## config.mk

```make
export PLATFORM = asap7
export DESIGN_NAME = fft_iter_butterfly_ctrl_flat
export DESIGN_NICKNAME = d
export VERILOG_FILES = /design/src/rtl/fft_pkg.sv /design/src/rtl/fft_iter_butterfly_ctrl_if.sv /design/src/rtl/fft_addr_fifo.sv /design/src/rtl/fft_iter_butterfly_ctrl.sv /design/src/flat_wrapper.sv
export SDC_FILE = /design/constraint.sdc
export NUM_CORES = 1
export LEC_CHECK = 0
export BUFFER_PORTS_ARGS = -buffer_cell BUFx2_ASAP7_75t_R
export CORE_MARGIN = 1.5
export CORE_UTILIZATION = 65
export CORNER = TC
export DETAILED_ROUTE_END_ITERATION = 10
export PLACE_DENSITY_LB_ADDON = 0.25
export SLEW_MARGIN = 20
export SYNTH_ARGS = -nofsm -noshare
export SYNTH_HDL_FRONTEND = slang
export SYNTH_SLANG_ARGS = --single-unit
```

## constraint.sdc

```tcl
# times in ps, capacitances in fF
create_clock -name clk -period 560 [get_ports clk]
set_clock_uncertainty 10 [all_clocks]
set_input_delay 28 -clock clk [delete_from_list [all_inputs] [get_ports clk]]
set_output_delay 28 -clock clk [all_outputs]
set_load 1 [all_outputs]
```

## src/rtl/fft_pkg.sv

```systemverilog
// Shared types and helpers for the iterative radix-2 DIT FFT controller.
package fft_pkg;

  typedef enum logic [1:0] {
    ST_IDLE  = 2'd0,
    ST_ISSUE = 2'd1,
    ST_DRAIN = 2'd2,
    ST_DONE  = 2'd3
  } fft_state_e;

  // Fields are sized for the largest supported transform (N_LOG2 = 12);
  // users keep only the low bits they need.
  typedef struct packed {
    logic [11:0] a;
    logic [11:0] b;
    logic [11:0] tw;
  } fft_addr_t;

  // Ceiling log2, usable in constant expressions. fft_clog2(1) = 0.
  function automatic int unsigned fft_clog2(input int unsigned v);
    int unsigned r;
    int unsigned x;
    r = 0;
    x = 1;
    while (x < v) begin
      x = x << 1;
      r = r + 1;
    end
    return r;
  endfunction

  // Operand and twiddle addresses of butterfly k in stage s.
  // A and B sit 2^s apart inside groups of 2^(s+1); the twiddle index
  // is the position within the group scaled to the full-size circle.
  function automatic fft_addr_t fft_addr(input logic [11:0] k,
                                         input int unsigned s,
                                         input int unsigned n_log2);
    fft_addr_t   r;
    logic [11:0] lo;
    lo   = k & ((12'd1 << s) - 12'd1);
    r.a  = ((k >> s) << (s + 1)) | lo;
    r.b  = r.a + (12'd1 << s);
    r.tw = lo << (n_log2 - 1 - s);
    return r;
  endfunction

endpackage

```

## src/rtl/fft_iter_butterfly_ctrl_if.sv

```systemverilog
// Controller-side bus: start/status, operand fetch, butterfly strobes
// and write-back. The controller uses the slave view.
interface fft_iter_butterfly_ctrl_if
  import fft_pkg::*;
#(
  parameter int N_LOG2 = 10
) ();
  localparam int SW = fft_clog2(N_LOG2);

  logic              start;
  logic              busy;
  logic              done;
  logic              rd_en;
  logic [N_LOG2-1:0] rd_addr_a;
  logic [N_LOG2-1:0] rd_addr_b;
  logic [N_LOG2-2:0] tw_addr;
  logic              but_strb;
  logic              but_strb_out;
  logic              wr_en;
  logic [N_LOG2-1:0] wr_addr_a;
  logic [N_LOG2-1:0] wr_addr_b;
  logic [SW-1:0]     stage;
  logic              err;

  modport slave (
    input  start, but_strb_out,
    output busy, done, rd_en, rd_addr_a, rd_addr_b, tw_addr, but_strb,
           wr_en, wr_addr_a, wr_addr_b, stage, err
  );

  modport master (
    output start, but_strb_out,
    input  busy, done, rd_en, rd_addr_a, rd_addr_b, tw_addr, but_strb,
           wr_en, wr_addr_a, wr_addr_b, stage, err
  );
endinterface

```

## src/rtl/fft_addr_fifo.sv

```systemverilog
// Write-back address queue. Head is visible combinationally so the
// write can use it in the same cycle as the butterfly result strobe.
module fft_addr_fifo
  import fft_pkg::*;
#(
  parameter int DW    = 20,
  parameter int DEPTH = 4
) (
  input  logic          clk,
  input  logic          rst,
  input  logic          push,
  input  logic [DW-1:0] din,
  input  logic          pop,
  output logic [DW-1:0] head,
  output logic          full,
  output logic          empty,
  output logic          one_left,
  output logic          ovf,
  output logic          udf
);
  localparam int AW = fft_clog2(DEPTH);

  // Pointers carry one extra MSB so full and empty are distinguishable.
  logic [AW:0]   wp_q, wp_d, rp_q, rp_d;
  logic [DW-1:0] mem_q [DEPTH];
  logic          push_ok, pop_ok;

  assign empty    = (wp_q == rp_q);
  assign full     = (wp_q[AW] != rp_q[AW]) && (wp_q[AW-1:0] == rp_q[AW-1:0]);
  assign one_left = ((wp_q - rp_q) == (AW+1)'(1));
  assign head     = mem_q[rp_q[AW-1:0]];

  // A pop frees a slot in the same cycle, so push-while-full is fine
  // when it coincides with a valid pop. A pop on empty is dropped.
  assign pop_ok  = pop && !empty;
  assign push_ok = push && (!full || pop_ok);
  assign ovf     = push && !push_ok;
  assign udf     = pop && empty;

  // Next pointer values.
  always_comb begin
    wp_d = wp_q;
    rp_d = rp_q;
    if (push_ok) wp_d = wp_q + (AW+1)'(1);
    if (pop_ok)  rp_d = rp_q + (AW+1)'(1);
  end

  // Pointer registers.
  always_ff @(posedge clk or negedge rst) begin
    if (!rst) begin
      wp_q <= '0;
      rp_q <= '0;
    end else begin
      wp_q <= wp_d;
      rp_q <= rp_d;
    end
  end

  // Storage; contents are only observed through non-empty slots.
  always_ff @(posedge clk) begin
    if (push_ok) mem_q[wp_q[AW-1:0]] <= din;
  end
endmodule

```

## src/rtl/fft_iter_butterfly_ctrl.sv

```systemverilog
// Operand-fetch / write-back sequencer for the in-place iterative
// radix-2 DIT FFT. Issues one butterfly every BUT_CLK_CYCLE cycles and
// drains between stages so reads never overtake earlier writes.
module fft_iter_butterfly_ctrl
  import fft_pkg::*;
#(
  parameter int N_LOG2        = 10,
  parameter int BUT_CLK_CYCLE = 5,
  parameter int MEM_RD_LAT    = 1,
  parameter int FIFO_DEPTH    = 4
) (
  input logic                     clk,
  input logic                     rst,
  fft_iter_butterfly_ctrl_if.slave bus
);
  localparam int SW = fft_clog2(N_LOG2);
  localparam int IW = fft_clog2(BUT_CLK_CYCLE) + 1;
  localparam int DW = 2 * N_LOG2;

  localparam logic [N_LOG2-1:0] K_LAST     = N_LOG2'((1 << (N_LOG2 - 1)) - 1);
  localparam logic [SW-1:0]     S_LAST     = SW'(N_LOG2 - 1);
  localparam logic [IW-1:0]     IVL_RELOAD = IW'(BUT_CLK_CYCLE - 1);

  fft_state_e            state_q, state_d;
  logic [SW-1:0]         s_q, s_d;
  logic [N_LOG2-1:0]     k_q, k_d;
  logic [IW-1:0]         ivl_q, ivl_d;
  logic [MEM_RD_LAT-1:0] dly_q, dly_d;
  logic                  err_q;

  logic                  fire;
  logic                  busy, done;
  logic                  drained;
  fft_addr_t             addr;
  logic [DW-1:0]         fifo_head;
  logic                  fifo_full, fifo_empty, fifo_one, fifo_ovf, fifo_udf;
  logic [36:0]           unused_bits;

  assign fire = (state_q == ST_ISSUE) && (ivl_q == '0);
  assign addr = fft_addr(12'(k_q), 32'(s_q), N_LOG2);

  // The stage is complete once no read is still in the memory pipe and
  // the queue is empty, or its last entry is being written back now.
  assign drained = (dly_q == '0) &&
                   (fifo_empty || (fifo_one && bus.but_strb_out));

  // FSM state and counter registers.
  always_ff @(posedge clk or negedge rst) begin
    if (!rst) begin
      state_q <= ST_IDLE;
      s_q     <= '0;
      k_q     <= '0;
      ivl_q   <= '0;
    end else begin
      state_q <= state_d;
      s_q     <= s_d;
      k_q     <= k_d;
      ivl_q   <= ivl_d;
    end
  end

  // Next-state, counter updates and status outputs.
  always_comb begin
    state_d = state_q;
    s_d     = s_q;
    k_d     = k_q;
    ivl_d   = ivl_q;
    busy    = 1'b0;
    done    = 1'b0;
    unique case (state_q)
      ST_IDLE: begin
        s_d   = '0;
        k_d   = '0;
        ivl_d = '0;
        if (bus.start) state_d = ST_ISSUE;
      end
      ST_ISSUE: begin
        busy = 1'b1;
        if (fire) begin
          ivl_d = IVL_RELOAD;
          k_d   = k_q + N_LOG2'(1);
          if (k_q == K_LAST) state_d = ST_DRAIN;
        end else begin
          ivl_d = ivl_q - IW'(1);
        end
      end
      ST_DRAIN: begin
        busy = 1'b1;
        if (drained) begin
          if (s_q != S_LAST) begin
            s_d     = s_q + SW'(1);
            k_d     = '0;
            ivl_d   = '0;
            state_d = ST_ISSUE;
          end else begin
            state_d = ST_DONE;
          end
        end
      end
      ST_DONE: begin
        done    = 1'b1;
        state_d = ST_IDLE;
      end
      default: state_d = ST_IDLE;
    endcase
  end

  // Read-strobe delay line matching the memory read latency.
  assign dly_d[0] = fire;
  genvar gi;
  for (gi = 1; gi < MEM_RD_LAT; gi++) begin : g_dly
    assign dly_d[gi] = dly_q[gi-1];
  end

  // Delay-line register.
  always_ff @(posedge clk or negedge rst) begin
    if (!rst) dly_q <= '0;
    else      dly_q <= dly_d;
  end

  // Sticky error on queue overflow or underflow.
  always_ff @(posedge clk or negedge rst) begin
    if (!rst)                      err_q <= 1'b0;
    else if (fifo_ovf || fifo_udf) err_q <= 1'b1;
  end

  fft_addr_fifo #(
    .DW    (DW),
    .DEPTH (FIFO_DEPTH)
  ) u_fifo (
    .clk      (clk),
    .rst      (rst),
    .push     (fire),
    .din      ({addr.a[N_LOG2-1:0], addr.b[N_LOG2-1:0]}),
    .pop      (bus.but_strb_out),
    .head     (fifo_head),
    .full     (fifo_full),
    .empty    (fifo_empty),
    .one_left (fifo_one),
    .ovf      (fifo_ovf),
    .udf      (fifo_udf)
  );

  // Upper struct bits and the full flag are not needed here.
  assign unused_bits = {addr, fifo_full};

  assign bus.busy      = busy;
  assign bus.done      = done;
  assign bus.rd_en     = fire;
  assign bus.rd_addr_a = fire ? addr.a[N_LOG2-1:0]  : '0;
  assign bus.rd_addr_b = fire ? addr.b[N_LOG2-1:0]  : '0;
  assign bus.tw_addr   = fire ? addr.tw[N_LOG2-2:0] : '0;
  assign bus.but_strb  = dly_q[MEM_RD_LAT-1];
  // Write strobe follows the butterfly directly but is held low in reset;
  // addresses read as zero when there is no queued pair.
  assign bus.wr_en     = bus.but_strb_out & rst;
  assign bus.wr_addr_a = fifo_empty ? '0 : fifo_head[DW-1:N_LOG2];
  assign bus.wr_addr_b = fifo_empty ? '0 : fifo_head[N_LOG2-1:0];
  assign bus.stage     = s_q;
  assign bus.err       = err_q;
endmodule

```

## src/flat_wrapper.sv

```systemverilog
// flat-port wrapper written by rule: the top's interface ports become plain ports
module fft_iter_butterfly_ctrl_flat import fft_pkg::*;
#(
  parameter int N_LOG2        = 10,
  parameter int BUT_CLK_CYCLE = 5,
  parameter int MEM_RD_LAT    = 1,
  parameter int FIFO_DEPTH    = 4
)
  (clk, rst, bus_start, bus_but_strb_out, bus_busy, bus_done, bus_rd_en, bus_rd_addr_a, bus_rd_addr_b, bus_tw_addr, bus_but_strb, bus_wr_en, bus_wr_addr_a, bus_wr_addr_b, bus_stage, bus_err);
  fft_iter_butterfly_ctrl_if #(.N_LOG2(N_LOG2)) bus_i ();
  input logic clk;
  input logic rst;
  input wire logic [$bits(bus_i.start)-1:0] bus_start;
  input wire logic [$bits(bus_i.but_strb_out)-1:0] bus_but_strb_out;
  output wire logic [$bits(bus_i.busy)-1:0] bus_busy;
  output wire logic [$bits(bus_i.done)-1:0] bus_done;
  output wire logic [$bits(bus_i.rd_en)-1:0] bus_rd_en;
  output wire logic [$bits(bus_i.rd_addr_a)-1:0] bus_rd_addr_a;
  output wire logic [$bits(bus_i.rd_addr_b)-1:0] bus_rd_addr_b;
  output wire logic [$bits(bus_i.tw_addr)-1:0] bus_tw_addr;
  output wire logic [$bits(bus_i.but_strb)-1:0] bus_but_strb;
  output wire logic [$bits(bus_i.wr_en)-1:0] bus_wr_en;
  output wire logic [$bits(bus_i.wr_addr_a)-1:0] bus_wr_addr_a;
  output wire logic [$bits(bus_i.wr_addr_b)-1:0] bus_wr_addr_b;
  output wire logic [$bits(bus_i.stage)-1:0] bus_stage;
  output wire logic [$bits(bus_i.err)-1:0] bus_err;
  assign bus_i.start = bus_start;
  assign bus_i.but_strb_out = bus_but_strb_out;
  assign bus_busy = bus_i.busy;
  assign bus_done = bus_i.done;
  assign bus_rd_en = bus_i.rd_en;
  assign bus_rd_addr_a = bus_i.rd_addr_a;
  assign bus_rd_addr_b = bus_i.rd_addr_b;
  assign bus_tw_addr = bus_i.tw_addr;
  assign bus_but_strb = bus_i.but_strb;
  assign bus_wr_en = bus_i.wr_en;
  assign bus_wr_addr_a = bus_i.wr_addr_a;
  assign bus_wr_addr_b = bus_i.wr_addr_b;
  assign bus_stage = bus_i.stage;
  assign bus_err = bus_i.err;
  fft_iter_butterfly_ctrl #(.N_LOG2(N_LOG2), .BUT_CLK_CYCLE(BUT_CLK_CYCLE), .MEM_RD_LAT(MEM_RD_LAT), .FIFO_DEPTH(FIFO_DEPTH)) u_core (.clk(clk), .rst(rst), .bus(bus_i));
endmodule
```

After elaboration in Yosys (flattened, before gate mapping)

Memories as Yosys holds them, arrays and structs flattened.
Index checks and enable logic that the tools add are counted.

Add/subtract/negate cells: 10
Eq/ne operators: 14
Shifts and indexed selects: 4
Muxes and demuxes: 26
Bitwise gates (word level): 4
Reductions and logical operators: 23

Operators by type and width:

| cell                    | count |
|---|---|
| $mux W10                | 7 |
| $shl A12 B32 Y10        | 1 |
| $shl A12 B32 Y9         | 1 |
| $pmux W10 S3            | 1 |
| $mux W4                 | 5 |
| $and A10 B12 Y12        | 1 |
| $pmux W4 S3             | 1 |
| $shl A1 B4 Y12 const A  | 1 |
| $shr A10 B4 Y12         | 1 |
| $sub A12 B1 Y12 const B | 1 |
| $add A10 B1 Y10 const B | 1 |
| $add A10 B10 Y10        | 1 |
| $eq A10 B9 Y1 const B   | 1 |
| $mux W2                 | 5 |
| $or A10 B10 Y10         | 1 |
| $mux W9                 | 1 |
| $logic_and A1 B1 Y1     | 8 |
| $pmux W2 S4             | 1 |
| $pmux W4 S2             | 1 |
| $reduce_and A4 Y1       | 2 |
| $add A3 B1 Y3 const B   | 2 |
| $ne A2 B1 Y1 const B    | 3 |
| $reduce_and A3 Y1       | 2 |
| $add A4 B1 Y5 const B   | 1 |
| 22 further kinds        | 31 |

Register bits after elaboration: 28
Memory bits (writable): 80
Bits of input ports: 4
Word-level logic and storage cells: 90
Memories: 1

Memory list:

| memory              | depth | width | read ports | clocked after Yosys merged registers in | wr ports | RTL line            | RTL |
|---|---|---|---|---|---|---|---|
| u_core.u_fifo.mem_q | 4     | 20    | 1          | 0                                       | 1        | fft_addr_fifo.sv:25 | `logic [DW-1:0] mem_q [DEPTH];` |

Depth between registers and ports, before layout

Gate-level depths: netlist of the first run.

Depth after elaboration: 8
Depth in mapped cells: 11
Mapped depth without buffers: 9

Modules after synthesis

A second synthesis of the first run with hierarchy kept.

Cell total of the unflattened synthesis: 866
Area, all modules: 104.057 µm²

By module, submodules not included:

| module                  | instances | cells an instance | area an instance (µm²) |
|---|---|---|---|
| fft_addr_fifo           | 1         | 471               | 59.953 |
| fft_iter_butterfly_ctrl | 1         | 395               | 44.104 |

Least setup slack after synthesis of the first run

OpenSTA, ideal clock, no wires.

Path type: reg-to-reg
Start point: reg u_core.u_fifo.rp_q[0]
End point: reg u_core.k_q[5]
Setup time: 28.2 ps
Arrival time: 343.3 ps
Required time: 521.8 ps
Setup slack: 178.5 ps
Cell stages (with the launch flop): 12
Path buffers: 2
Clock period less this slack: 381.5 ps
Cell sequence: DFFASRHQNx1 INVx1 BUFx2 NAND2x1 FAx1 AND2x2 AO32x1 AND4x1 OR2x2 BUFx2 OA21x2 OAI21x1

Cells in the longest elaborated chain, start to end: 7
Elaborated cells between the ends (all ways): 8
Classes of those cells: 1 x add/sub; 3 x eq/ne; 4 x reduce/logical

Ends and longest elaborated chain:

| element                                | RTL line                      | RTL |
|---|---|---|
| start, declared                        | fft_addr_fifo.sv:24           | `logic [AW:0] wp_q, wp_d, rp_q, rp_d;` |
| start signal, assigned                 | fft_addr_fifo.sv:55           | `rp_q <= rp_d;` |
| $sub A3 B3 Y3                          | fft_addr_fifo.sv:30           | `assign one_left = ((wp_q - rp_q) == (AW+1)'(1));` |
| $eq A3 B1 Y1                           | fft_addr_fifo.sv:30           |  |
| $logic_and A1 B1 Y1                    | fft_iter_butterfly_ctrl.sv:45 | `(fifo_empty \|\| (fifo_one && bus.but_strb_out));` |
| $logic_or A1 B1 Y1 (*)                 | fft_iter_butterfly_ctrl.sv:45 |  |
| $logic_and A1 B1 Y1 (*)                | fft_iter_butterfly_ctrl.sv:44 | `assign drained = (dly_q == '0) &&` |
| $ne A2 B1 Y1 (no source line) (*)      | n/a                           |  |
| $reduce_and A4 Y1 (no source line) (*) | n/a                           |  |
| end signal, assigned                   | fft_iter_butterfly_ctrl.sv:57 | `k_q <= k_d;` |
| end, declared                          | fft_iter_butterfly_ctrl.sv:26 | `logic [N_LOG2-1:0] k_q, k_d;` |

Every way passes the cells marked *; elsewhere a longest branch is shown, timed or not.
A chain may end at the register's enable or synchronous reset.

Worst setup path after layout of the first run

Start point: reg u_core.s_q[3] (netlist: u_core.bus.stage[3])
End point: out bus_rd_addr_b[5]

Cells in the longest elaborated chain, start to end: 6
Elaborated cells between the ends (all ways): 9
Classes of those cells: 3 x add/sub; 3 x shift; 1 x mux; 2 x bitwise

Ends and longest elaborated chain:

| element                | RTL line                       | RTL |
|---|---|---|
| start, declared        | fft_iter_butterfly_ctrl.sv:25  | `logic [SW-1:0] s_q, s_d;` |
| start signal, assigned | fft_iter_butterfly_ctrl.sv:51  | `s_q <= '0;` |
| start signal, assigned | fft_iter_butterfly_ctrl.sv:56  | `s_q <= s_d;` |
| $shl A1 B4 Y12         | fft_pkg.sv:40                  | `lo = k & ((12'd1 << s) - 12'd1);` |
| $sub A12 B1 Y12        | fft_pkg.sv:40                  |  |
| $and A10 B12 Y12       | fft_pkg.sv:40                  |  |
| $or A10 B10 Y10        | fft_pkg.sv:41                  | `r.a = ((k >> s) << (s + 1)) \| lo;` |
| $add A10 B10 Y10 (*)   | fft_pkg.sv:42                  | `r.b = r.a + (12'd1 << s);` |
| $mux W10 (*)           | fft_iter_butterfly_ctrl.sv:151 | `assign bus.rd_addr_b = fire ? addr.b[N_LOG2-1:0] : '0;` |
| end, declared          | flat_wrapper.sv:19             | `output wire logic [$bits(bus_i.rd_addr_b)-1:0] bus_rd_addr_b;` |

Marks and branches as above.

==> flow_summary.json, run 1 <==
{
  "outcome": "complete, no violations",
  "die_w_um": 15.6,
  "crit_type": "reg -> out",
  "place_hpwl_um": 1600,
  "p_int_uw": 842,
  "finalWorstSetupSlack_ps": 23.8,
  "die_y_um": 15.6,
  "maxSlewHeadroom": 0.387,
  "clock-sinks": 108,
  "viasPerCell": 7.95,
  "cts_buffer_depth": 2,
  "drive_above_1_share": 0.412,
  "p_switching_uw": 512,
  "nets": 899,
  "yosys_warnings": 1,
  "maxCapViolations": 0,
  "cts_root_buf": "BUFx4",
  "setup_viol": 0,
  "maxSlewViolCount": 0,
  "drc": 0,
  "rsz0062_at_grt": "false",
  "rrSetupSlack_ps": 122,
  "min_period_ps": 536,
  "route.m4.wl_um": 248,
  "ys_seq_elements": 108,
  "seq_power_share": 0.359,
  "place_ws_ps": 109,
  "dr_wl_m3_um": 1190,
  "wl_m2_um": 757,
  "postCtsResizedCells": 0,
  "p_leak_nw": 96.4,
  "drtAntennaViolNets": 0,
  "totalWireLength_um": 2260,
  "placed_cell_area_um2": 107,
  "htreeDepth": 3,
  "synth_top_flop_cell": "DFFHQNx1",
  "antenna_cells": 0,
  "holdCritPathClass": "in -> reg",
  "hold_path_end": "u_core.u_fifo.rp_q[0]",
  "min-delay-start": "bus_but_strb_out",
  "tns_ps": 0,
  "synthCells": 838,
  "first_iter_violations": 216,
  "power_density_mw_per_mm2": 12400,
  "min_period_over_period": 0.957,
  "r2r_cells": 9,
  "top_layer_used": "M5",
  "overflow": 0,
  "grt_pass1_vias": 7139,
  "grt_max_degree": 84,
  "cts_tree": "built",
  "fp-row-count": 46,
  "crit_required_ps": 522,
  "core-area_um2": 156,
  "wl_per_cell_um": 2.28,
  "p_comb_frac": 0.550,
  "post-cts-setup-buffers": 0,
  "routabilityCongestion": 0.585,
  "arrival_ps": 498,
  "syn_to_final_growth_pct": 6.24,
  "async_flop_share": 0.259,
  "final_area_um2": 109,
  "p_sw_frac": 0.378,
  "crit_path_end_kind": "output pin",
  "synth_cell_types": 42,
  "start_util": 0.661,
  "portBuffers": 62,
  "clockPowerShare": 0.091,
  "first_pass_iters": 4,
  "cp-start-kind": "register",
  "fmax_mhz": 1860,
  "reg2reg_to": "u_core.u_fifo.mem_q[2][3]",
  "cts_made_buffers": 9,
  "yosysSeqAreaShare": 0.330,
  "finalHoldViolCount": 0,
  "fin_hold_ws_ps": 10.6,
  "clock_latency_ps": 69,
  "grtUsageTotal": 0.113,
  "avgSynthCellArea_um2": 0.123,
  "r2r-start": "u_core.state_q[0]",
  "dieArea_um2": 243,
  "vias": 7883,
  "hold_depth": 5,
  "grt_pass1_wl_um": 3600,
  "cp_max_fo": 25,
  "peakVddDrop_v": 0.00392,
  "synth_area_um2": 103,
  "power_mw": 1.35,
  "worst_pin_slew_ps": 196,
  "io_pins": 63,
  "path_clk_slew_ps": 32
}
-- stage by stage --
step,utilization,cells
3_3_place_gp,0.688,968
5_1_grt,0.702,991
6_report,0.702,991
3_5_place_dp,0.688,968
4_1_cts,0.702,990
2_1_floorplan,-,865
-- power by group through the flow --
stage	combinational, mW	sequential (mW)	clock (mW)
4_1_cts	0.746	0.486	0.124
3_3_place_gp	0.733	0.493	0
2_1_floorplan	0.643	0.471	0
3_5_place_dp	0.743	0.496	0
6_report	0.745	0.486	0.124
5_1_grt	0.783	0.492	0.131
-- timing repair --
item / CTS / global route
setup endpoints to repair: 0 / 0
hold buffers: 6 / 1
hold endpoints to repair: 30 / 1
-- critical path: stages (launching register included) --
cell         delay, ps
DFFASRHQNx1        130
AND2x2              62
AO32x1              43
OR2x2               28
AO222x2             46
AO221x1             58
OA21x2              38
BUFx2               20
-- layer usage --
layer	vias up	global-route usage
M6	0	0
M7	-	0
M4	73	0.0284
M2	4249	0.246
M1	2953	-
M5	0	0.0301
M3	608	0.241
-- cell type report --
| class | instances | area [um2] |
|---|---|---|
| multi-input combinational | 584 | 59.8 |
| fill | 843 | 46.4 |
| sequential | 108 | 33.9 |
| timing repair buffer | 84 | 6.40 |
| inverter | 79 | 3.47 |
| tap | 92 | 2.68 |
| clock buffer | 12 | 1.27 |
| tie | 28 | 1.22 |
| clock inverter | 4 | 0.408 |
-- kinds of logic after synthesis --
group,count (synthesis),share of synthesized area
AOI/OAI and AO/OA,275,0.306
xor gates and xnor gates,12,0.0187
adders and majority gates,1,0.00199
DFF,108,0.330
other,1,0.000425
buffers and inverters,145,0.0875
and+or+nand+nor,296,0.255
-- flip-flops by register name, indices dropped and copies added (netlist names) --
name                 count
u_core.u_fifo.wp_q       3
u_core.state_q           2
u_core.u_fifo.rp_q       3
u_core.k_q              10
u_core.u_fifo.mem_q     80
u_core.ivl_q             4
u_core.bus.err           1
u_core.bus.but_strb      1
u_core.bus.stage         4
-- layout by cell type, fill, tap and decap left out, types with 8 or more instances in the layout --
cell,count
AO22x1,8
DFFASRHQNx1,28
OR2x2,20
DFFHQNx1,80
AND2x2,65
NOR2x1,21
OA22x2,9
AOI22x1,11
NAND2x1,126
BUFx2,71
TIEHIx1,28
AND3x1,29
OA21x2,98
OA211x2,52
BUFx4,9
INVx1,78
XNOR2x2,8
AO21x1,37
OAI21x1,8
BUFx3,14
OR3x1,19
AO32x1,15
AOI21x1,13
-- synth_stat cells (19+ instances only) --
cell type	instances	area [um2]
NOR2x1	21	1.84
OR3x1	19	1.66
OA211x2	52	6.07
OR2x2	20	1.75
DFFASRHQNx1	28	10.6
INVx1	78	3.41
DFFHQNx1	80	23.3
AO21x1	37	3.24
AND2x2	65	5.69
AND3x1	29	2.54
OA21x2	98	10.0
BUFx2	45	3.28
NAND2x1	126	11.0
-- worst max-delay path by stage --
stage                                from                to  cells after the start
finish                u_core.bus.stage[3]  bus_rd_addr_b[5]                      7
global route          u_core.bus.stage[3]  bus_rd_addr_b[5]                      7
CTS                   u_core.bus.stage[3]  bus_rd_addr_b[5]                      7
detailed placement    u_core.bus.stage[3]  bus_rd_addr_b[5]                      7
global placement      u_core.bus.stage[3]  bus_rd_addr_b[5]                      7
floorplan           u_core.u_fifo.rp_q[0]     u_core.k_q[5]                     11
(Power assumes the default switching activity.)
==> inputs of run 2 (changes only) <==
Settings changed: CORE_UTILIZATION 65 to 66, CTS_CLUSTER_DIAMETER set to 30.
==> flow_summary.json, run 2 (synthesis results as in run 1) <==
{
  "cts_made_buffers": 9,
  "worst_pin_slew_ps": 194,
  "drive_above_1_share": 0.412,
  "clock-sinks": 108,
  "fp-row-count": 45,
  "setup_viol": 0,
  "dieArea_um2": 240,
  "maxCapViolations": 0,
  "nets": 900,
  "cts_tree": "built",
  "clock_latency_ps": 69,
  "totalWireLength_um": 2230,
  "io_pins": 63,
  "layout_common_cells": "NAND2x1 (126), OA21x2 (98), DFFHQNx1 (80), INVx1 (78), BUFx2 (69)",
  "min_period_ps": 523,
  "postCtsResizedCells": 0,
  "grt_pass1_vias": 6886,
  "maxSlewHeadroom": 0.394,
  "crit_type": "reg -> out",
  "fin_hold_ws_ps": 2.67,
  "arrival_ps": 485,
  "fmax_mhz": 1910,
  "overflow": 0,
  "finalWorstSetupSlack_ps": 36.6,
  "cts_root_buf": "BUFx4",
  "portBuffers": 62,
  "holdCritPathClass": "in -> reg",
  "cp_slowest_cell": "INVx1",
  "viasPerCell": 7.99,
  "grtUsageTotal": 0.110,
  "vias": 7910,
  "syn_to_final_growth_pct": 7.12,
  "die_y_um": 15.5,
  "path_cells": "INVx1 -> AND4x1 -> AO32x1 -> OR2x2 -> AO222x2 -> AO221x1 -> OA21x2 -> BUFx2",
  "routabilityCongestion": 0.571,
  "drtAntennaViolNets": 0,
  "maxSlewViolCount": 0,
  "power_density_mw_per_mm2": 12600,
  "grt_pass1_wl_um": 3490,
  "drc": 0,
  "r2r-start": "u_core.state_q[0]",
  "path_clk_slew_ps": 31,
  "min-delay-start": "bus_start",
  "outcome": "complete, no violations",
  "first_pass_iters": 4,
  "crit_required_ps": 522,
  "wl_per_cell_um": 2.26,
  "tns_ps": 0,
  "max_stage_delay_ps": 64,
  "grt_max_degree": 83,
  "htreeDepth": 3,
  "cp-startpoint": "u_core.bus.stage[2]",
  "largest_reg_flops": 80,
  "antenna_cells": 0,
  "place_ws_ps": 121,
  "cp_max_fo": 22,
  "rsz0062_at_grt": "false",
  "start_util": 0.681,
  "min_period_over_period": 0.935,
  "first_iter_violations": 183,
  "p_leak_nw": 98.1,
  "fill_cells": 788,
  "crit_path_end_kind": "output pin",
  "power_mw": 1.39,
  "peakVddDrop_v": 0.00406,
  "cp-start-kind": "register",
  "final_common_cell": "NAND2x1",
  "place_hpwl_um": 1590,
  "cts_buffer_depth": 2,
  "core-area_um2": 151,
  "die_w_um": 15.5,
  "finalHoldViolCount": 0
}
==> run 2: changes by cell type in the layout (fill, tap and decap cells not counted), sizes merged <==
cell | previous run | this run
BUF | 96 | 98
INV | 83 | 82
==> run 2: what timing repair did <==
action                                  in CTS  in global routing
endpoints found under the hold margin       30                  0
setup buffers                                0                  0
hold buffers                                 6                  0
endpoints found under the setup margin       0                  0
==> run 2: worst max-delay path, delay by kind of cell (launching register included) <==
kind | cells | cell delay [ps]
AO/OA/AOI/OAI | 4 | 183
buffers and inverters | 2 | 84
flip-flops | 1 | 64
AND/OR/NAND/NOR | 2 | 82
==> run 2: final cells by class <==
| class | instances | area, um2 | area share |
|---|---|---|---|
| multi-input combinational | 584 | 59.8 | 0.543 |
| sequential | 108 | 33.9 | 0.308 |
| timing repair buffer | 85 | 6.91 | 0.0627 |
| inverter | 79 | 3.47 | 0.0315 |
| tap | 90 | 2.62 | 0.0238 |
| clock buffer | 13 | 1.84 | 0.0167 |
| tie | 28 | 1.22 | 0.0111 |
| clock inverter | 3 | 0.292 | 0.00265 |
==> run 2: report_power, final <==
part | internal, mW | leakage [nW] | total, mW | switching [mW]
Combinational | 0.409 | 72.5 | 0.756 | 0.347
Clock | 0.0667 | 2.83 | 0.145 | 0.0785
Sequential | 0.396 | 22.8 | 0.484 | 0.0882
Total | 0.872 | 98.1 | 1.39 | 0.514
==> run 2: stage by stage <==
step / utilization / cells / area, um2
after floorplan: - / 865 / 104
after global placement: 0.709 / 966 / 107
after detailed placement: 0.709 / 966 / 107
after CTS: 0.726 / 988 / 110
after global routing: 0.730 / 990 / 110
final: 0.730 / 990 / 110
==> run 2: worst paths after layout <==
check	to	slack (ps)	cells after the start
min in group asynchronous	u_core.u_fifo.rp_q[0]	13	4
max in group asynchronous	u_core.bus.stage[1]	495	4
setup / recovery	bus_rd_addr_b[5]	37	8
setup reg to reg	u_core.u_fifo.mem_q[1][9]	122	9
hold reg to reg	u_core.u_fifo.mem_q[3][19]	42	1
hold / removal	u_core.state_q[0]	3	5
==> run 2: per-layer routing <==
metal | GRT usage | routed length (um)
M2 | 0.242 | 745
M3 | 0.236 | 1150
M4 | 0.0236 | 266
M5 | 0.0291 | 68
M6 | 0 | 0
M7 | 0 | 0
